This run uses the ASAP7 PDK with modified .lib files. The gates' delay, capacitance and power values were changed, so the results differ from those of the original ASAP7. The other PDK files (.lef, .gds, wire RC) are unchanged.

File: src/rtl/alu_result_queue.sv
// Collects one ALU function-unit result per cycle, selects it by opcode, attaches
// status flags, and buffers the entries in a first-word-fall-through FIFO drained by valid/ready.
module alu_result_queue #(
  parameter int WIDTH = 16,
  parameter int DEPTH = 4
) (
  input  logic                       clk,
  input  logic                       rst_n,
  input  logic                       in_valid,
  output logic                       in_ready,
  input  logic [3:0]                 opcode,
  input  logic [WIDTH-1:0]           and_res,
  input  logic [WIDTH-1:0]           or_res,
  input  logic [WIDTH-1:0]           not_res,
  input  logic [WIDTH-1:0]           add_res,
  input  logic                       add_cout,
  output logic                       out_valid,
  input  logic                       out_ready,
  output logic [WIDTH-1:0]           out_data,
  output logic                       out_zero,
  output logic                       out_neg,
  output logic                       out_carry,
  output logic                       out_err,
  output logic [$clog2(DEPTH):0]     count,
  output logic [7:0]                 illegal_cnt
);

  localparam int PW = $clog2(DEPTH);
  localparam int CW = PW + 1;

  typedef enum logic [3:0] {
    OP_AND = 4'd0,
    OP_OR  = 4'd1,
    OP_NOT = 4'd2,
    OP_ADD = 4'd3
  } op_e;

  typedef struct packed {
    logic             err;
    logic             carry;
    logic             neg;
    logic             zero;
    logic [WIDTH-1:0] data;
  } entry_t;

  entry_t          mem_q [DEPTH];
  logic [PW-1:0]   wr_ptr_q, wr_ptr_d;
  logic [PW-1:0]   rd_ptr_q, rd_ptr_d;
  logic [CW-1:0]   count_q, count_d;
  logic [7:0]      illegal_cnt_q, illegal_cnt_d;

  entry_t          new_entry;
  entry_t          head;
  logic            push, pop;

  // Handshake decode uses registered state only, so no input reaches in_ready or out_valid.
  assign in_ready  = (count_q != CW'(DEPTH));
  assign out_valid = (count_q != '0);
  assign push      = in_valid && in_ready;
  assign pop       = out_valid && out_ready;

  // NOTE: every variable gets a default at the top of an always_comb so no path leaves it
  // unassigned; a missing default would infer a latch.
  always_comb begin
    new_entry = '0;
    case (opcode)
      OP_AND:  new_entry.data = and_res;
      OP_OR:   new_entry.data = or_res;
      OP_NOT:  new_entry.data = not_res;
      OP_ADD:  new_entry.data = add_res;
      default: new_entry.err  = 1'b1;
    endcase
    new_entry.carry = (opcode == OP_ADD) && add_cout;
    new_entry.zero  = (new_entry.data == '0);
    new_entry.neg   = new_entry.data[WIDTH-1];
  end

  always_comb begin
    wr_ptr_d      = wr_ptr_q;
    rd_ptr_d      = rd_ptr_q;
    count_d       = count_q;
    illegal_cnt_d = illegal_cnt_q;
    if (push) wr_ptr_d = wr_ptr_q + PW'(1);
    if (pop)  rd_ptr_d = rd_ptr_q + PW'(1);
    case ({push, pop})
      2'b10:   count_d = count_q + CW'(1);
      2'b01:   count_d = count_q - CW'(1);
      default: count_d = count_q;
    endcase
    if (push && new_entry.err && (illegal_cnt_q != 8'hFF))
      illegal_cnt_d = illegal_cnt_q + 8'd1;
  end

  // NOTE: sequential state is updated with non-blocking assignments so every flop samples
  // the pre-edge values regardless of statement order.
  always_ff @(posedge clk or negedge rst_n) begin
    if (!rst_n) begin
      wr_ptr_q      <= '0;
      rd_ptr_q      <= '0;
      count_q       <= '0;
      illegal_cnt_q <= '0;
    end else begin
      wr_ptr_q      <= wr_ptr_d;
      rd_ptr_q      <= rd_ptr_d;
      count_q       <= count_d;
      illegal_cnt_q <= illegal_cnt_d;
    end
  end

  // NOTE: storage is deliberately left out of reset; stale contents are never visible
  // because the head outputs are gated by out_valid.
  always_ff @(posedge clk) begin
    if (push) mem_q[wr_ptr_q] <= new_entry;
  end

  always_comb begin
    head = '0;
    if (out_valid) head = mem_q[rd_ptr_q];
  end

  assign out_data    = head.data;
  assign out_zero    = head.zero;
  assign out_neg     = head.neg;
  assign out_carry   = head.carry;
  assign out_err     = head.err;
  assign count       = count_q;
  assign illegal_cnt = illegal_cnt_q;

endmodule

File: config.mk
export PLATFORM = asap7
export DESIGN_NAME = alu_result_queue
export DESIGN_NICKNAME = d
export VERILOG_FILES = /design/src/rtl/alu_result_queue.sv
export SDC_FILE = /design/constraint.sdc
export NUM_CORES = 1
export LEC_CHECK = 0
export ABC_AREA = 0
export BUFFER_PORTS_ARGS = -buffer_cell BUFx2_ASAP7_75t_R
export CAP_MARGIN = 0
export CORE_MARGIN = 1.2
export CORE_UTILIZATION = 40
export CORNER = WC
export DETAILED_ROUTE_END_ITERATION = 8
export PLACE_DENSITY = 0.68
export SLEW_MARGIN = 20
export SYNTH_ARGS = -nofsm -noshare
export SYNTH_HDL_FRONTEND = slang
export SYNTH_SLANG_ARGS = --single-unit
export WC_NLDM_LIB_FILES = /design/modified/asap7sc7p5t_AO_RVT_SS_nldm_211120.lib /design/modified/asap7sc7p5t_INVBUF_RVT_SS_nldm_220122.lib /design/modified/asap7sc7p5t_OA_RVT_SS_nldm_211120.lib /design/modified/asap7sc7p5t_SIMPLE_RVT_SS_nldm_211120.lib /design/modified/asap7sc7p5t_SEQ_RVT_SS_nldm_220123.lib
File: constraint.sdc
# times in ps, capacitances in fF
create_clock -name clk -period 870 [get_ports clk]
set_input_delay 174 -clock clk [delete_from_list [all_inputs] [get_ports clk]]
set_output_delay 174 -clock clk [all_outputs]
set_load 1 [all_outputs]
File: asap7_excerpts/config.mk
# Some lines of asap7/config.mk
# The design's config.mk overrides what is set with ?=.
export DONT_USE_CELLS          = *x1p*_ASAP7* *xp*_ASAP7*
export DONT_USE_CELLS          += SDF* ICG*
export MIN_ROUTING_LAYER       ?= M2
export MIN_CLK_ROUTING_LAYER   ?= M4
export MAX_ROUTING_LAYER       ?= M7
File: asap7_excerpts/tech.lef
# Some lines of asap7/lef/asap7_tech_1x_201209.lef
LAYER M1
  TYPE ROUTING ;
  DIRECTION VERTICAL ;
  PITCH 0.036 ;
  WIDTH 0.018 ;
END M1
LAYER M2
  TYPE ROUTING ;
  DIRECTION HORIZONTAL ;
  WIDTH 0.018 ;
  PITCH 0.045 0.036 ;
END M2
LAYER M3
  TYPE ROUTING ;
  DIRECTION VERTICAL ;
  PITCH 0.036 ;
  WIDTH 0.018 ;
END M3
LAYER M4
  TYPE ROUTING ;
  DIRECTION HORIZONTAL ;
  PITCH 0.048 ;
  WIDTH 0.024 ;
END M4
LAYER M5
  TYPE ROUTING ;
  DIRECTION VERTICAL ;
  PITCH 0.048 ;
  WIDTH 0.024 ;
END M5
LAYER M6
  TYPE ROUTING ;
  DIRECTION HORIZONTAL ;
  PITCH 0.064 ;
  WIDTH 0.032 ;
END M6
LAYER M7
  TYPE ROUTING ;
  DIRECTION VERTICAL ;
  PITCH 0.064 ;
  WIDTH 0.032 ;
  TYPE ROUTING ;
  DIRECTION VERTICAL ;
END M7
# Some lines of asap7/lef/asap7sc7p5t_28_R_1x_220121a.lef
SITE asap7sc7p5t
  CLASS CORE ;
  SIZE 0.054 BY 0.270 ;
END asap7sc7p5t
File: asap7_excerpts/setRC.tcl
# Some lines of asap7/setRC.tcl
# kohm/um and fF/um, for estimates until the routed wires are extracted.
set_layer_rc -layer M2 -resistance 4.62311E-02 -capacitance 1.84542E-01
set_layer_rc -layer M3 -resistance 3.63251E-02 -capacitance 1.53955E-01
set_layer_rc -layer M4 -resistance 2.03083E-02 -capacitance 1.89434E-01
set_layer_rc -layer M5 -resistance 1.93005E-02 -capacitance 1.71593E-01
set_layer_rc -layer M6 -resistance 1.18619E-02 -capacitance 1.76146E-01
set_layer_rc -layer M7 -resistance 1.25311E-02 -capacitance 1.47030E-01
set_wire_rc -signal -resistance 3.23151E-02 -capacitance 1.73323E-01
set_wire_rc -clock -resistance 5.13971E-02 -capacitance 1.44549E-01
File: asap7_excerpts/modified/cells.lib
/* modified .lib (not the original values) */
/* Excerpt of the modified library that the flow read. Cells: for some kinds of gate, the type with
   the most total area after synthesis of run 1. It also covers part of the worst setup path after
   synthesis of run 1. Some of that path's arcs have their delay table, with only the index points
   near the path's slews and loads. Further tables are examples, with their first few index points
   only. All files have the units and conditions of the first. Other cells, attributes and tables
   are omitted. */
/* /design/modified/asap7sc7p5t_AO_RVT_SS_nldm_211120.lib (modified) */
library (asap7sc7p5t_AO_RVT_SS_nldm_211120) {
  delay_model : table_lookup;
  capacitive_load_unit (1,ff);
  leakage_power_unit : "1pW";
  time_unit : "1ps";
  voltage_unit : "1V";
  nom_voltage : 0.63;
  lu_table_template (delay_template_7x7_x1) {
    variable_1 : input_net_transition;
    variable_2 : total_output_net_capacitance;
  }
  power_lut_template (power_template_7x7_x1) {
    variable_1 : input_transition_time;
    variable_2 : total_output_net_capacitance;
  }
  cell (AO21x1_ASAP7_75t_R) {
    area : 0.08748;
    leakage_power () {
      value : 1005.21;
    }
    pin (Y) {
      direction : output;
      function : "(A1 * A2) + (B)";
      timing () {
        related_pin : "A1";
        timing_sense : positive_unate;
        timing_type : combinational;
        cell_rise (delay_template_7x7_x1) {
          index_1 ("5, 10");
          index_2 ("0.72, 1.44, 2.88");
          values ( \
            "34.8332, 42.2454, 55.9017", \
            "36.6157, 44.0324, 57.6866" \
          );
        }
      }
      internal_power () {
        related_pin : "B";
        when : "(!A1 * !A2)";
        rise_power (power_template_7x7_x1) {
          index_1 ("5, 10, 20");
          index_2 ("0.72, 1.44");
          values ( \
            "0.103209, 0.106595", \
            "0.10022, 0.103736", \
            "0.0947229, 0.0978345" \
          );
        }
      }
    }
    pin (A1) {
      direction : input;
      capacitance : 0.560812;
    }
    pin (A2) {
      direction : input;
      capacitance : 0.575795;
    }
    pin (B) {
      direction : input;
      capacitance : 0.576764;
    }
  }
}
/* /design/modified/asap7sc7p5t_INVBUF_RVT_SS_nldm_220122.lib (modified) */
library (asap7sc7p5t_INVBUF_RVT_SS_nldm_211120) {
  lu_table_template (delay_template_7x7_x1) {
    variable_1 : input_net_transition;
    variable_2 : total_output_net_capacitance;
  }
  cell (BUFx2_ASAP7_75t_R) {
    area : 0.0729;
    leakage_power () {
      value : 1508.72;
    }
    pin (Y) {
      direction : output;
      function : "A";
      timing () {
        related_pin : "A";
        timing_sense : positive_unate;
        timing_type : combinational;
        cell_fall (delay_template_7x7_x1) {
          index_1 ("10, 20, 40, 80");
          index_2 ("1.44, 2.88, 5.76, 11.52");
          values ( \
            "48.7081, 56.3975, 69.5294, 93.5603", \
            "54.7109, 62.4276, 75.542, 99.6153", \
            "66.3821, 74.1115, 87.1737, 110.997", \
            "84.8029, 93.0447, 106.61, 130.814" \
          );
        }
      }
    }
    pin (A) {
      direction : input;
      capacitance : 0.5065;
    }
  }
  cell (INVx1_ASAP7_75t_R) {
    area : 0.04374;
    leakage_power () {
      value : 763.731;
    }
    pin (Y) {
      direction : output;
      function : "!A";
      timing () {
        related_pin : "A";
        timing_sense : negative_unate;
        timing_type : combinational;
        cell_rise (delay_template_7x7_x1) {
          index_1 ("5, 10, 20");
          index_2 ("0.72, 1.44");
          values ( \
            "15.6989, 23.1048", \
            "18.4947, 25.9517", \
            "24.0318, 31.6455" \
          );
        }
      }
    }
    pin (A) {
      direction : input;
      capacitance : 0.723457;
    }
  }
}
/* /design/modified/asap7sc7p5t_OA_RVT_SS_nldm_211120.lib (modified) */
library (asap7sc7p5t_OA_RVT_SS_nldm_211120) {
  lu_table_template (delay_template_7x7_x1) {
    variable_1 : input_net_transition;
    variable_2 : total_output_net_capacitance;
  }
  power_lut_template (power_template_7x7_x1) {
    variable_1 : input_transition_time;
    variable_2 : total_output_net_capacitance;
  }
  cell (OA211x2_ASAP7_75t_R) {
    area : 0.11664;
    leakage_power () {
      value : 1750.88;
    }
    pin (Y) {
      direction : output;
      function : "(A1 * B * C) + (A2 * B * C)";
      timing () {
        related_pin : "A1";
        timing_sense : positive_unate;
        timing_type : combinational;
        cell_fall (delay_template_7x7_x1) {
          index_1 ("40, 80");
          index_2 ("1.44, 2.88, 5.76");
          values ( \
            "53.4729, 59.2092, 68.3297", \
            "62.0079, 67.7992, 76.9679" \
          );
        }
      }
      internal_power () {
        related_pin : "C";
        when : "(!A1 * A2 * B)";
        rise_power (power_template_7x7_x1) {
          index_1 ("5, 10, 20");
          index_2 ("1.44, 2.88");
          values ( \
            "0.106711, 0.109507", \
            "0.106209, 0.109014", \
            "0.105326, 0.108353" \
          );
        }
      }
    }
    pin (A1) {
      direction : input;
      capacitance : 0.561122;
    }
    pin (A2) {
      direction : input;
      capacitance : 0.59694;
    }
    pin (B) {
      direction : input;
      capacitance : 0.452528;
    }
    pin (C) {
      direction : input;
      capacitance : 0.465193;
    }
  }
  cell (OA21x2_ASAP7_75t_R) {
    area : 0.10206;
    pin (Y) {
      direction : output;
      function : "(A1 * B) + (A2 * B)";
      timing () {
        related_pin : "A1";
        timing_sense : positive_unate;
        timing_type : combinational;
        cell_fall (delay_template_7x7_x1) {
          index_1 ("10, 20");
          index_2 ("1.44, 2.88");
          values ( \
            "35.3371, 40.3112", \
            "37.4944, 42.4834" \
          );
        }
      }
    }
    pin (A1) {
      direction : input;
      capacitance : 0.636126;
    }
    pin (A2) {
      direction : input;
      capacitance : 0.673226;
    }
    pin (B) {
      direction : input;
      capacitance : 0.659194;
    }
  }
}
/* /design/modified/asap7sc7p5t_SIMPLE_RVT_SS_nldm_211120.lib (modified) */
library (asap7sc7p5t_SIMPLE_RVT_SS_nldm_211120) {
  lu_table_template (delay_template_7x7_x1) {
    variable_1 : input_net_transition;
    variable_2 : total_output_net_capacitance;
  }
  cell (AND2x2_ASAP7_75t_R) {
    area : 0.08748;
    leakage_power () {
      value : 1535.75;
    }
    pin (Y) {
      direction : output;
      function : "(A * B)";
      timing () {
        related_pin : "A";
        timing_sense : positive_unate;
        timing_type : combinational;
        cell_rise (delay_template_7x7_x1) {
          index_1 ("5, 10, 20");
          index_2 ("1.44, 2.88");
          values ( \
            "35.4145, 42.5155", \
            "37.1991, 44.2966", \
            "40.4776, 47.553" \
          );
        }
      }
    }
    pin (A) {
      direction : input;
      capacitance : 0.420646;
    }
    pin (B) {
      direction : input;
      capacitance : 0.460965;
    }
  }
  cell (NAND2x1_ASAP7_75t_R) {
    area : 0.08748;
    leakage_power () {
      value : 917.91;
    }
    pin (Y) {
      direction : output;
      function : "(!A) + (!B)";
      timing () {
        related_pin : "A";
        timing_sense : negative_unate;
        timing_type : combinational;
        cell_rise (delay_template_7x7_x1) {
          index_1 ("5, 10");
          index_2 ("0.72, 1.44, 2.88");
          values ( \
            "24.003, 31.614, 46.5153", \
            "26.6395, 34.3159, 49.279" \
          );
        }
      }
    }
    pin (A) {
      direction : input;
      capacitance : 0.841658;
    }
    pin (B) {
      direction : input;
      capacitance : 0.841244;
    }
  }
  cell (NOR2x1_ASAP7_75t_R) {
    area : 0.08748;
    leakage_power () {
      value : 1230.8;
    }
    pin (Y) {
      direction : output;
      function : "(!A * !B)";
      timing () {
        related_pin : "A";
        timing_sense : negative_unate;
        timing_type : combinational;
        cell_rise (delay_template_7x7_x1) {
          index_1 ("5, 10, 20");
          index_2 ("0.72, 1.44");
          values ( \
            "17.152, 22.8716", \
            "19.1595, 24.9215", \
            "22.6347, 28.4398" \
          );
        }
      }
    }
    pin (A) {
      direction : input;
      capacitance : 1.22227;
    }
    pin (B) {
      direction : input;
      capacitance : 1.24235;
    }
  }
  cell (OR3x1_ASAP7_75t_R) {
    area : 0.08748;
    leakage_power () {
      value : 769.114;
    }
    pin (Y) {
      direction : output;
      function : "(A) + (B) + (C)";
      timing () {
        related_pin : "A";
        timing_sense : positive_unate;
        timing_type : combinational;
        cell_rise (delay_template_7x7_x1) {
          index_1 ("5, 10, 20");
          index_2 ("0.72, 1.44, 2.88");
          values ( \
            "20.7909, 26.0579, 36.1507", \
            "22.6757, 27.9687, 38.109", \
            "26.4345, 31.6994, 41.7245" \
          );
        }
      }
    }
    pin (A) {
      direction : input;
      capacitance : 0.571146;
    }
    pin (B) {
      direction : input;
      capacitance : 0.531339;
    }
    pin (C) {
      direction : input;
      capacitance : 0.531881;
    }
  }
  cell (TIEHIx1_ASAP7_75t_R) {
    area : 0.04374;
    leakage_power () {
      value : 1.04952;
    }
    pin (H) {
      direction : output;
      function : "1";
    }
  }
  cell (XNOR2x2_ASAP7_75t_R) {
    area : 0.16038;
    leakage_power () {
      value : 3673.56;
    }
    pin (Y) {
      direction : output;
      function : "(A * B) + (!A * !B)";
      timing () {
        related_pin : "A";
        timing_sense : positive_unate;
        timing_type : combinational;
        when : "B";
        cell_rise (delay_template_7x7_x1) {
          index_1 ("5, 10");
          index_2 ("1.44, 2.88, 5.76");
          values ( \
            "39.9601, 47.3348, 60.0769", \
            "41.6185, 48.9957, 61.7391" \
          );
        }
      }
    }
    pin (A) {
      direction : input;
      capacitance : 0.830016;
    }
    pin (B) {
      direction : input;
      capacitance : 0.790088;
    }
  }
}
/* /design/modified/asap7sc7p5t_SEQ_RVT_SS_nldm_220123.lib (modified) */
library (asap7sc7p5t_SEQ_RVT_SS_nldm_220123) {
  lu_table_template (delay_template_7x7) {
    variable_1 : input_net_transition;
    variable_2 : total_output_net_capacitance;
  }
  power_lut_template (passive_power_template_7x1) {
    variable_1 : input_transition_time;
  }
  cell (DFFASRHQNx1_ASAP7_75t_R) {
    area : 0.37908;
    pin (QN) {
      direction : output;
      function : "IQN";
      timing () {
        related_pin : "CLK";
        timing_sense : non_unate;
        timing_type : rising_edge;
        cell_fall (delay_template_7x7) {
          index_1 ("5, 10, 20");
          index_2 ("0.72, 1.44");
          values ( \
            "105.252, 117.505", \
            "107.652, 119.933", \
            "112.501, 124.751" \
          );
        }
      }
    }
    pin (CLK) {
      direction : input;
      capacitance : 0.429642;
    }
    pin (D) {
      direction : input;
      capacitance : 0.522533;
    }
    pin (RESETN) {
      direction : input;
      capacitance : 0.696985;
    }
    pin (SETN) {
      direction : input;
      capacitance : 1.01615;
    }
    ff (IQN,IQNN) {
      clear : "!SETN";
      clocked_on : "CLK";
      next_state : "!D";
      preset : "!RESETN";
    }
  }
  cell (DFFHQNx1_ASAP7_75t_R) {
    area : 0.2916;
    leakage_power () {
      value : 3463.06;
    }
    pin (QN) {
      direction : output;
      function : "IQN";
    }
    pin (CLK) {
      direction : input;
      capacitance : 0.442172;
      internal_power () {
        when : "(!D * !QN)";
        fall_power (passive_power_template_7x1) {
          index_1 ("5, 10");
          values ( \
            "0.333963, 0.332407" \
          );
        }
      }
    }
    pin (D) {
      direction : input;
      capacitance : 0.519479;
    }
    ff (IQN,IQNN) {
      clocked_on : "CLK";
      next_state : "!D";
    }
  }
}
The following results are with the modified .lib, not the original.
======== Yosys cells after proc, flatten, opt, wreduce, memory -nomap -nowiden ========
Memory sizes are Yosys's and may differ from the RTL's.
Index checks and enable logic that the tools add are counted.
Widths: inputs -> output; s select.
operators by class
  reduce and logical (&&, ||, !) cells .... 10
  add/subtract/negate cells ............... 5
  muxes and demuxes ....................... 6
  equality and inequality tests ........... 7
operators with widths
  kind                 count
  $pmux 16 s4          1
  $mux 20              1
  $logic_not 16->1     1
  $add 8x1->8 const B  1
  $eq 4x2->1 const B   2
  $ne 8x8->1 const B   1
  $pmux 3 s2           1
  $logic_and 1x1->1    5
  $add 2x1->2 const B  2
  $eq 4x1->1 const B   1
  $logic_not 4->1      1
  $reduce_or 4->1      1
  $add 3x1->3 const B  1
  $mux 1               3
  $ne 3x3->1 const B   1
  $reduce_bool 3->1    1
  $sub 3x1->3 const B  1
  $eq 2x1->1 const B   1
  $eq 2x2->1 const B   1
  $reduce_bool 2->1    1
storage, ports and cells
  input bits .............................. 73
  word-level logic and storage cells ...... 33
  register bits ........................... 15
  memories kept ........................... 1
  output and inout port bits .............. 33
  memory bits (writable) .................. 80
memories
  name   words  bits a word  read ports  clocked after Yosys merged registers in  write ports  line  source
  mem_q  4      20           1           0                                        1            46    entry_t mem_q [DEPTH];

======== Longest topological paths before layout ========
Gate-level depths: netlist of run 1.
  depth in word-level cells ............... 5
  depth in mapped cells ................... 8
  mapped depth without buffers ............ 6

======== Least setup slack after synthesis of run 1 ========
Ideal clock, no wire load.
  path type ............................... flip-flop to output port
  start ................................... reg rd_ptr_q[0]
  end ..................................... out out_data[15]
  required time ........................... 696.0 ps
  stages on the path, launching flop included .. 7
  path slack .............................. 173.3 ps
  buffers on the path ..................... 4
  arrival ................................. 522.7 ps
  cells stage by stage .................... DFFASRHQNx1 -> BUFx2 -> BUFx2 -> BUFx2 -> OA211x2 -> OA21x2 -> BUFx2
on the way
  cells in the longest elaborated chain, start to end .. 2
ends and longest elaborated chain
  item                      line  source
  start: declaration        48    logic [PW-1:0] rd_ptr_q, rd_ptr_d;
  start signal: assignment  104   rd_ptr_q <= rd_ptr_d;
  $mem_v2 4x20              -
  $mux 20                   118   if (out_valid) head = mem_q[rd_ptr_q];
  end: declaration          19    output logic [WIDTH-1:0] out_data,
No other way between the ends.

======== Worst setup path in the final report of run 1 ========
  start ................................... reg rd_ptr_q[0]
  end ..................................... out out_data[10]
The elaborated chain is that of the path after synthesis.

======== Use of the excerpt's cells after synthesis of run 1 ========
instances and area
  cell                           count  total area (um2)
  DFFHQNx1                       76     22.162
  AO21x1                         75     6.561
  DFFASRHQNx1                    15     5.686
  OA211x2                        47     5.482
  NAND2x1                        59     5.161
  NOR2x1                         52     4.549
  AND2x2                         40     3.499
  OA21x2                         34     3.470
  INVx1                          63     2.756
  BUFx2                          30     2.187
  XNOR2x2                        11     1.764
  OR3x1                          8      0.700
  TIEHIx1                        1      0.044
  types not in the excerpt (18)  82     9.637
  all cells                      593    73.658

======== Slew, load and delay along the worst setup path after synthesis of run 1 ========
Ideal clock, no wire load.
start of the path
  path type ............................... flip-flop to output port
  launch clock arrival .................... 0.0 ps
arc by arc
  cell         pins     edge in and out  input slew (ps)  load capacitance (fF)  cell delay (ps)  output arrival (ps)
  DFFASRHQNx1  CLK->QN  rise->fall       0.0              0.51                   99.2             99.2
  BUFx2        A->Y     fall->fall       42.1             3.76                   79.1             178.3
  BUFx2        A->Y     fall->fall       43.9             7.82                   97.6             275.9
  BUFx2        A->Y     fall->fall       75.9             5.61                   103.9            379.8
  OA211x2      A1->Y    fall->fall       60.6             0.64                   54.6             434.5
  OA21x2       A1->Y    fall->fall       19.3             1.51                   37.6             472.0
  BUFx2        A->Y     fall->fall       17.1             1.00                   50.6             522.7
at the end point
  arrival ................................. 522.7 ps
  required time ........................... 696.0 ps
  path slack .............................. 173.3 ps

The following results are with the modified .lib, not the original.
==> flow_summary_export.csv, run 1 <==
group,metric,value,unit
status,status,"finished clean",
route,vias,5473,
power_and_ir_drop,p_int,293,uW
synth,ys_seq_area_share,37.8,%
timing,slew_viol_final,0,
die,dieArea,255,sq um
layout,area_growth,14.8,%
timing,hold_viol,0,
place,dp_hpwl,1210,um
route,wl_m3,712,um
critical_path,cp_top_family,"buffers and inverters",
timing,rsz0062_at_grt,"true",
route,dr.pass1.iters,3,
route,drc,0,
clock_tree,clockRootBuffer,"BUFx4",
critical_path,max_stage_delay,151,ps
power_and_ir_drop,p_sw_share,40.0,%
route,wl,1580,um
power_and_ir_drop,power.switching,196,uW
power_and_ir_drop,leakage,817,nW
critical_path,reg2reg_from,"count[1]",
synth,ys.warnings.count,1,
timing,layout_min_cycle_time,855,ps
layout,mostFrequentLayoutCells,"BUFx2 (115), DFFHQNx1 (76), AO21x1 (75)",
flow_run,cap_violations,0,
power_and_ir_drop,combPwrFrac,54.3,%
clock_tree,clkTransAtPathRegs,67,ps
critical_path,worst-path-max-fanout,39,
route,wl_per_cell,1.97,um
clock_tree,clk_latency,171,ps
power_and_ir_drop,p_per_area,5790,mW/mm^2
grt,grt_pass1_wl,2520,um
grt,grt_overflow,0,
timing,timing.final.crit_share,98.3,%
route,ant_nets,0,
route,wl_m2,660,um
timing,maxSlewHeadroom,26.6,%
route,vias_per_cell,6.84,
die,rows,49,
clock_tree,h-tree-depth,3,
layout,fillers,901,
synth,syn_inst,593,
critical_path,crit_slowest_cell,"DFFASRHQNx1",
timing,finClkSkew,12.1,ps
layout,layout_commonest_cell,"BUFx2",
layout,utilization,47.3,%
synth,synthesis.area,73.7,sq um
clock_tree,cts_buffers,9,
timing,worstMarginPinSlew,235,ps
critical_path,worstPathRequired,696,ps
layout,drive_gt1_share,40.3,%
route,drtIter0Drc,94,
timing,setup_tns,0,ps
critical_path,setup.worst_path.end_class,"output port",
critical_path,critical_path_arrival,681,ps
layout,fin_cells,800,
die,ios,106,
critical_path,crit_start,"rd_ptr_q[0]",
synth,synth-seq-cells,91,
clock_tree,cts_tree,"done",
route,top_layer_used,"M5",
synth,ys_types,31,
die,fp.dieH,16.0,um
critical_path,path_depth,5,
die,die_w,16.0,um
critical_path,crit_path_start_kind,"register",
grt,grt_pass1_vias,5131,
critical_path,critPathBufInv,2,
synth,synth.avg_cell_area,0.124,sq um
critical_path,endpoint,"out_data[10]",
place,port_buffers,105,
power_and_ir_drop,vdd_ir_drop_max,0.00141,V
critical_path,rrSetupSlack,149,ps
critical_path,path_class,"reg2out",
hold_path,hp-class,"in2async",
clock_tree,clock-sinks,91,
power_and_ir_drop,p_clk_share,11.0,%
critical_path,rr_endpoint,"mem_q[1][11]",
layout,diodes,0,
clock_tree,clock_path_buffers,2,
die,start_util,41.2,%
route,wl_m4,146,um
layout,nets,770,
critical_path,ff2ff_path_depth,6,
grt,grt_start_max_net_pins,40,
timing,setup_violations,0,
critical_path,path_cells,"BUFx5 > NAND2x1 > OA211x2 > OA21x2 > BUFx2",
grt,track_usage,7.46,%
power_and_ir_drop,seq_power_share,34.7,%
place,place_inst,783,
place,gp_congestion,0.557,
die,coreArea,179,sq um
timing,fmax,1170,MHz
[area by class of cell]
class                      count  area, sq um  area share (%)
tie                           15        0.656           0.776
inverter                      65         2.89            3.41
clock buffer                  12         1.55            1.83
multi-input combinational    394         39.5            46.7
sequential                    91         27.8            32.9
tap                           98         2.86            3.38
clock inverter                 4        0.248           0.293
timing repair buffer         121         8.98            10.6
[cells in the mapped netlist, drive strengths merged]
cell / n / share of area [%]
AOI22: 8 / 1.6
AND4: 10 / 1.4
AND2: 41 / 4.9
BUF: 42 / 4.6
XNOR2: 11 / 2.4
OAI21: 2 / 0.32
INV: 65 / 3.9
OR4: 3 / 0.42
NOR3: 5 / 1.1
AO21: 79 / 9.5
AOI221: 4 / 1.1
OR2: 4 / 0.48
DFFHQN: 76 / 30
AOI21: 8 / 1.3
OR3: 8 / 0.95
DFFASRHQN: 15 / 7.7
TIEHI: 1 / 0.059
NOR2: 53 / 6.4
OA21: 34 / 4.7
AND3: 9 / 1.1
OA211: 47 / 7.4
NAND2: 59 / 7.0
AND5: 1 / 0.16
AO22: 8 / 1.4
[worst register-to-register path, delay by kind of cell, from the launching register on]
family                 cells  stage delay, ps
and+or+nand+nor            3             267
DFF                        1             181
buffers and inverters      1             143
AOI/OAI and AO/OA          2             101
[worst min path at each step]
stage	start	slack [ps]	cells after the start	endpoint
after floorplan	mem_q[3][19]	129	2	mem_q[3][19]
after global placement	mem_q[3][19]	132	2	mem_q[3][19]
after detailed placement	mem_q[3][7]	132	2	mem_q[3][7]
after CTS	rst_n	5	1	illegal_cnt[3]
after global routing	rst_n	41	2	illegal_cnt[3]
final	rst_n	52	2	illegal_cnt[3]
[power groups by stage]
stage          clock network (mW)  registers, mW  logic [mW]
2_1_floorplan                   0          0.168       0.222
3_3_place_gp                    0          0.172       0.264
3_5_place_dp                    0          0.173       0.267
4_1_cts                    0.0541          0.170       0.269
5_1_grt                    0.0572          0.173       0.282
6_report                   0.0537          0.170       0.266
[cell families after synthesis]
kind of cell / Yosys count / share of synthesized area, %
AOI/OAI and AO/OA: 190 / 27.3
xor gates and xnor gates: 11 / 2.40
buffers and inverters: 107 / 8.53
DFF: 91 / 37.8
other: 1 / 0.0594
and+or+nand+nor: 193 / 23.9
[routing by layer]
metal	GRT usage (%)	vias up
M6	0	0
M1	-	2179
M4	2.36	54
M7	0	-
M3	13.9	301
M2	17.7	2939
M5	2.43	0
[metrics by stage]
step,setup WS (ps),total power [mW],instance area (sq um),hold WS [ps]
after global placement,104,0.436,82.6,132
final,14.8,0.489,84.5,52.1
after global routing,-17.7,0.512,84.5,40.8
after floorplan,173,0.390,74.3,129
after CTS,7.68,0.493,84.4,5.39
after detailed placement,98.4,0.441,82.6,132
[state kept, by name (all words and copies together) (netlist names)]
register and cells:
wr_ptr_q 2, count 3, mem_q 76, illegal_cnt 8, rd_ptr_q 2
[timing repair]
item                                    4_1_cts  5_1_grt
setup buffers                                 0        0
cloned                                        0        0
pin swaps                                     0        0
hold buffers                                  0        1
gates resized for setup                       1        2
hold endpoints to repair                      0        3
endpoints found under the setup margin       12       21
(Power assumes the default switching activity.)
==> run 2: changes to the inputs <==
--- a/config.mk
+++ b/config.mk
@@ -9,10 +9,10 @@
 export BUFFER_PORTS_ARGS = -buffer_cell BUFx2_ASAP7_75t_R
 export CAP_MARGIN = 0
 export CORE_MARGIN = 1.2
-export CORE_UTILIZATION = 40
+export CORE_UTILIZATION = 38
 export CORNER = WC
 export DETAILED_ROUTE_END_ITERATION = 8
-export PLACE_DENSITY = 0.68
+export PLACE_DENSITY = 0.66
 export SLEW_MARGIN = 20
 export SYNTH_ARGS = -nofsm -noshare
 export SYNTH_HDL_FRONTEND = slang
The following results are with the modified .lib, not the original.
==> flow_summary_export.csv, run 2 (same netlist as run 1, synthesis figures left out) <==
group,metric,value,unit
die,dieArea,266,sq um
layout,largest_reg_flops,76,
timing,setup_violations,0,
place,post-place-ws,101,ps
clock_tree,clock-sinks,91,
power_and_ir_drop,vdd_ir_drop_max,0.00143,V
critical_path,worstPathRequired,696,ps
layout,register_area,27.8,sq um
critical_path,critical_path_arrival,662,ps
power_and_ir_drop,leakage,819,nW
grt,grt_pass1_vias,5029,
layout,layout_commonest_cell,"BUFx2",
die,ios,106,
die,rows,51,
timing,hold-worst-slack,12.7,ps
critical_path,path_class,"reg2out",
clock_tree,postCtsHoldBufs,0,
critical_path,crit_start,"rd_ptr_q[0]",
layout,fillers,972,
die,start_util,38.5,%
timing,timing.final.crit_share,96.1,%
clock_tree,cts_tree,"done",
timing,slew_viol_final,0,
timing,finClkSkew,9.50,ps
route,ant_nets,0,
layout,fin_cells,803,
clock_tree,clock_path_buffers,2,
clock_tree,h-tree-depth,3,
critical_path,setup.worst_path.end_class,"output port",
grt,grt_overflow,0,
layout,nets,769,
timing,fmax,1200,MHz
flow_run,cap_violations,0,
clock_tree,clkTransAtPathRegs,65,ps
critical_path,path_cells,"BUFx5 > NAND2x1 > OA211x2 > OA21x2 > BUFx2",
clock_tree,clk_latency,168,ps
place,gp_congestion,0.555,
critical_path,critPathBufInv,2,
timing,setup_tns,0,ps
layout,area_growth,14.8,%
route,drc,0,
die,die_w,16.3,um
grt,track_usage,7.19,%
route,drtIter0Drc,137,
critical_path,max_stage_delay,157,ps
timing,rsz0062_at_grt,"false",
critical_path,cp_top_family,"buffers and inverters",
route,vias,5374,
die,coreArea,191,sq um
place,port_buffers,105,
clock_tree,clockRootBuffer,"BUFx4",
layout,drive_gt1_share,40.1,%
route,dr.pass1.iters,4,
hold_path,hp-class,"in2async",
route,wl_per_cell,1.95,um
timing,hold_viol,0,
layout,diodes,0,
timing,worstMarginPinSlew,242,ps
clock_tree,cts_buffers,9,
layout,mostFrequentLayoutCells,"BUFx2 (111), DFFHQNx1 (76), AO21x1 (75)",
die,fp.dieH,16.3,um
layout,multi_input_area,39.5,sq um
critical_path,crit_path_start_kind,"register",
timing,maxSlewHeadroom,24.5,%
critical_path,reg2reg_from,"count[1]",
grt,grt_pass1_wl,2460,um
place,place_inst,787,
grt,grt_start_max_net_pins,42,
place,dp_hpwl,1210,um
route,wl,1570,um
timing,setup_ws,33.8,ps
critical_path,crit_slowest_cell,"DFFASRHQNx1",
route,vias_per_cell,6.69,
timing,layout_min_cycle_time,836,ps
power_and_ir_drop,p_per_area,5720,mW/mm^2
layout,largest_register,"mem_q",
critical_path,worst-path-max-fanout,28,
status,status,"finished clean",
-- run 2: changes by cell type in the layout (fill, tap and decap cells not counted) --
cell | before | now
BUFx2 | 115 | 111
BUFx24 | 1 | 0
BUFx3 | 5 | 2
BUFx5 | 2 | 3
BUFx6f | 0 | 5
INVx1 | 62 | 63
INVx2 | 6 | 5
INVx3 | 1 | 2
-- run 2: stage by stage --
| stage | area [sq um] | util (%) | power (mW) |
|---|---|---|---|
| final | 84.6 | 44.3 | 0.484 |
| after global placement | 83.0 | 43.4 | 0.437 |
| after CTS | 84.5 | 44.2 | 0.488 |
| after floorplan | 74.3 | - | 0.390 |
| after global routing | 84.6 | 44.3 | 0.508 |
| after detailed placement | 83.0 | 43.4 | 0.442 |
-- run 2: area by class of cell --
| type | instances | area share (%) |
|---|---|---|
| clock inverter | 5 | 0.379 |
| tie | 15 | 0.776 |
| sequential | 91 | 32.9 |
| tap | 102 | 3.52 |
| multi-input combinational | 394 | 46.7 |
| clock buffer | 11 | 1.40 |
| inverter | 65 | 3.40 |
| timing repair buffer | 120 | 10.9 |
-- run 2: repair_timing --
item,in CTS,in global routing
setup buffers,0,0
endpoints found under the setup margin,0,21
resized for setup,0,6
-- run 2: final timing paths --
check                                       to  slack, ps  cells after the start
max in group asynchronous          rd_ptr_q[0]        804                      1
worst min-delay path            illegal_cnt[6]         13                      1
worst max register to register     mem_q[3][8]        150                      6
worst min register to register     mem_q[3][0]        131                      2
worst max-delay path               out_data[4]         34                      5
min in group clk                   rd_ptr_q[1]         89                      3
-- run 2: routing by layer --
metal	share of wire, %	wire length (um)	GRT usage (%)
M2	41	639	16.8
M4	9.9	155	2.29
M6	0	0	0
M7	0	0	0
M5	3.8	59	2.43
M3	45	712	13.6
-- run 2: where the power goes --
| group | total, mW | switching, mW | internal, mW |
|---|---|---|---|
| logic | 0.266 | 0.130 | 0.136 |
| registers | 0.169 | 0.0328 | 0.136 |
| clock network | 0.0481 | 0.0320 | 0.0160 |
==> run 3: changes to the inputs <==
--- a/config.mk
+++ b/config.mk
@@ -6,13 +6,14 @@
 export NUM_CORES = 1
 export LEC_CHECK = 0
 export ABC_AREA = 0
-export BUFFER_PORTS_ARGS = -buffer_cell BUFx2_ASAP7_75t_R
+export BUFFER_PORTS_ARGS = -buffer_cell BUFx4_ASAP7_75t_R
 export CAP_MARGIN = 0
 export CORE_MARGIN = 1.2
-export CORE_UTILIZATION = 38
+export CORE_UTILIZATION = 31
 export CORNER = WC
 export DETAILED_ROUTE_END_ITERATION = 8
-export PLACE_DENSITY = 0.66
+export GPL_ROUTABILITY_DRIVEN = 0
+export PLACE_DENSITY = 0.57
 export SLEW_MARGIN = 20
 export SYNTH_ARGS = -nofsm -noshare
 export SYNTH_HDL_FRONTEND = slang
The following results are with the modified .lib, not the original.
==> flow_summary_export.csv, run 3 (same netlist as run 1, synthesis figures left out) <==
group,metric,value,unit
status,status,"finished clean",
route,drc,0,
route,wl,1710,um
grt,grt_start_max_net_pins,43,
die,rows,56,
critical_path,worstPathRequired,696,ps
route,wl_per_cell,2.05,um
timing,timing.final.crit_share,98.5,%
grt,grt_pass1_vias,5066,
grt,grt_pass1_wl,2640,um
die,dieArea,317,sq um
layout,area_growth,23.6,%
grt,track_usage,6.39,%
timing,setup_violations,0,
layout,largest_reg_flops,76,
die,start_util,31.8,%
critical_path,reg2reg_from,"count[1]",
timing,layout_min_cycle_time,857,ps
timing,hold_viol,0,
critical_path,crit_start,"rd_ptr_q[0]",
power_and_ir_drop,p_per_area,5800,mW/mm^2
timing,worstMarginPinSlew,240,ps
timing,fmax,1170,MHz
critical_path,path_cells,"BUFx3 > BUFx6f > BUFx12f > NAND2x1 > OA211x2 > OA21x2 > BUFx4",
layout,mostFrequentLayoutCells,"BUFx4 (110), DFFHQNx1 (76), AO21x1 (75)",
flow_run,cap_violations,0,
clock_tree,clk_latency,170,ps
grt,grt_overflow,0,
critical_path,path_class,"reg2out",
die,coreArea,232,sq um
critical_path,max_stage_delay,156,ps
route,vias_per_cell,6.63,
place,dp_hpwl,1280,um
timing,maxSlewHeadroom,25.1,%
critical_path,worst-path-max-fanout,8,
critical_path,rrSetupSlack,119,ps
timing,setup_tns,0,ps
clock_tree,clockRootBuffer,"BUFx4",
power_and_ir_drop,leakage,936,nW
clock_tree,h-tree-depth,3,
power_and_ir_drop,vdd_ir_drop_max,0.00124,V
critical_path,critical_path_arrival,683,ps
route,drtIter0Drc,96,
clock_tree,cts_buffers,9,
layout,diodes,0,
die,ios,106,
place,port_buffers,105,
place,place_inst,803,
critical_path,crit_slowest_cell,"DFFASRHQNx1",
layout,fillers,1087,
critical_path,crit_path_start_kind,"register",
layout,drive_gt1_share,42.6,%
layout,nets,788,
clock_tree,clock_path_buffers,2,
route,dr.pass1.iters,4,
timing,slew_viol_final,0,
die,die_w,17.8,um
route,ant_nets,0,
layout,largest_register,"mem_q",
die,fp.dieH,17.8,um
critical_path,setup.worst_path.end_class,"output port",
clock_tree,clkTransAtPathRegs,70,ps
layout,fin_area,91.0,sq um
timing,finClkSkew,10.9,ps
layout,layout_commonest_cell,"BUFx4",
hold_path,hp-class,"in2async",
clock_tree,clock-sinks,91,
place,placed_area,87.1,sq um
route,vias,5520,
layout,utilization,39.3,%
layout,fin_cells,832,
clock_tree,cts_tree,"done",
timing,rsz0062_at_grt,"true",
-- run 3: final timing paths --
kind	endpoint	cells after the start
max	out_data[5]	7
min	illegal_cnt[7]	2
max reg2reg	mem_q[3][5]	8
min reg2reg	mem_q[3][7]	2
max in group asynchronous	rd_ptr_q[1]	2
min in group clk	wr_ptr_q[0]	3
-- run 3: power breakdown --
group | leakage, nW | internal [mW] | switching, mW | total [mW]
logic | 639 | 0.166 | 0.142 | 0.308
clock network | 20.6 | 0.0153 | 0.0340 | 0.0493
registers | 276 | 0.136 | 0.0341 | 0.171
-- run 3: worst max-delay path: cells and delay by family, from the launching register on --
family / cells / cell delay [ps]
simple gates: 1 / 37
compound gates: 2 / 72
buf+inv: 4 / 246
flops: 1 / 156
-- run 3: area by class of cell --
| type | instances | area, sq um | share of cell area, % |
|---|---|---|---|
| clock inverter | 6 | 0.452 | 0.496 |
| inverter | 65 | 2.90 | 3.19 |
| tie | 15 | 0.656 | 0.721 |
| clock buffer | 10 | 1.04 | 1.14 |
| timing repair buffer | 139 | 15.0 | 16.5 |
| tap | 112 | 3.27 | 3.59 |
| sequential | 91 | 27.8 | 30.6 |
| multi-input combinational | 394 | 39.9 | 43.8 |
-- run 3: layer usage --
layer,vias up,track usage [%],routed length [um]
M7,-,0,0
M6,0,0,0
M5,0,1.79,38
M4,43,3.03,186
M3,304,11.2,730
M2,2958,15.5,753
M1,2215,-,-
-- run 3: timing repair --
| item | in CTS | in global routing |
|---|---|---|
| hold buffers | 1 | 0 |
| gates resized for setup | 4 | 26 |
| cloned | 1 | 5 |
| setup buffers | 3 | 4 |
| endpoints found under the setup margin | 13 | 20 |
| pin swaps | 0 | 1 |
| endpoints found under the hold margin | 13 | 0 |
-- run 3: stage by stage --
step	total power [mW]	hold WS, ps	setup WS (ps)
after CTS	0.517	36.6	4.01
after detailed placement	0.462	132	-8.34
after floorplan	0.390	129	173
after global placement	0.457	133	22.4
final	0.528	44.5	13.4
after global routing	0.552	31.3	-15.8
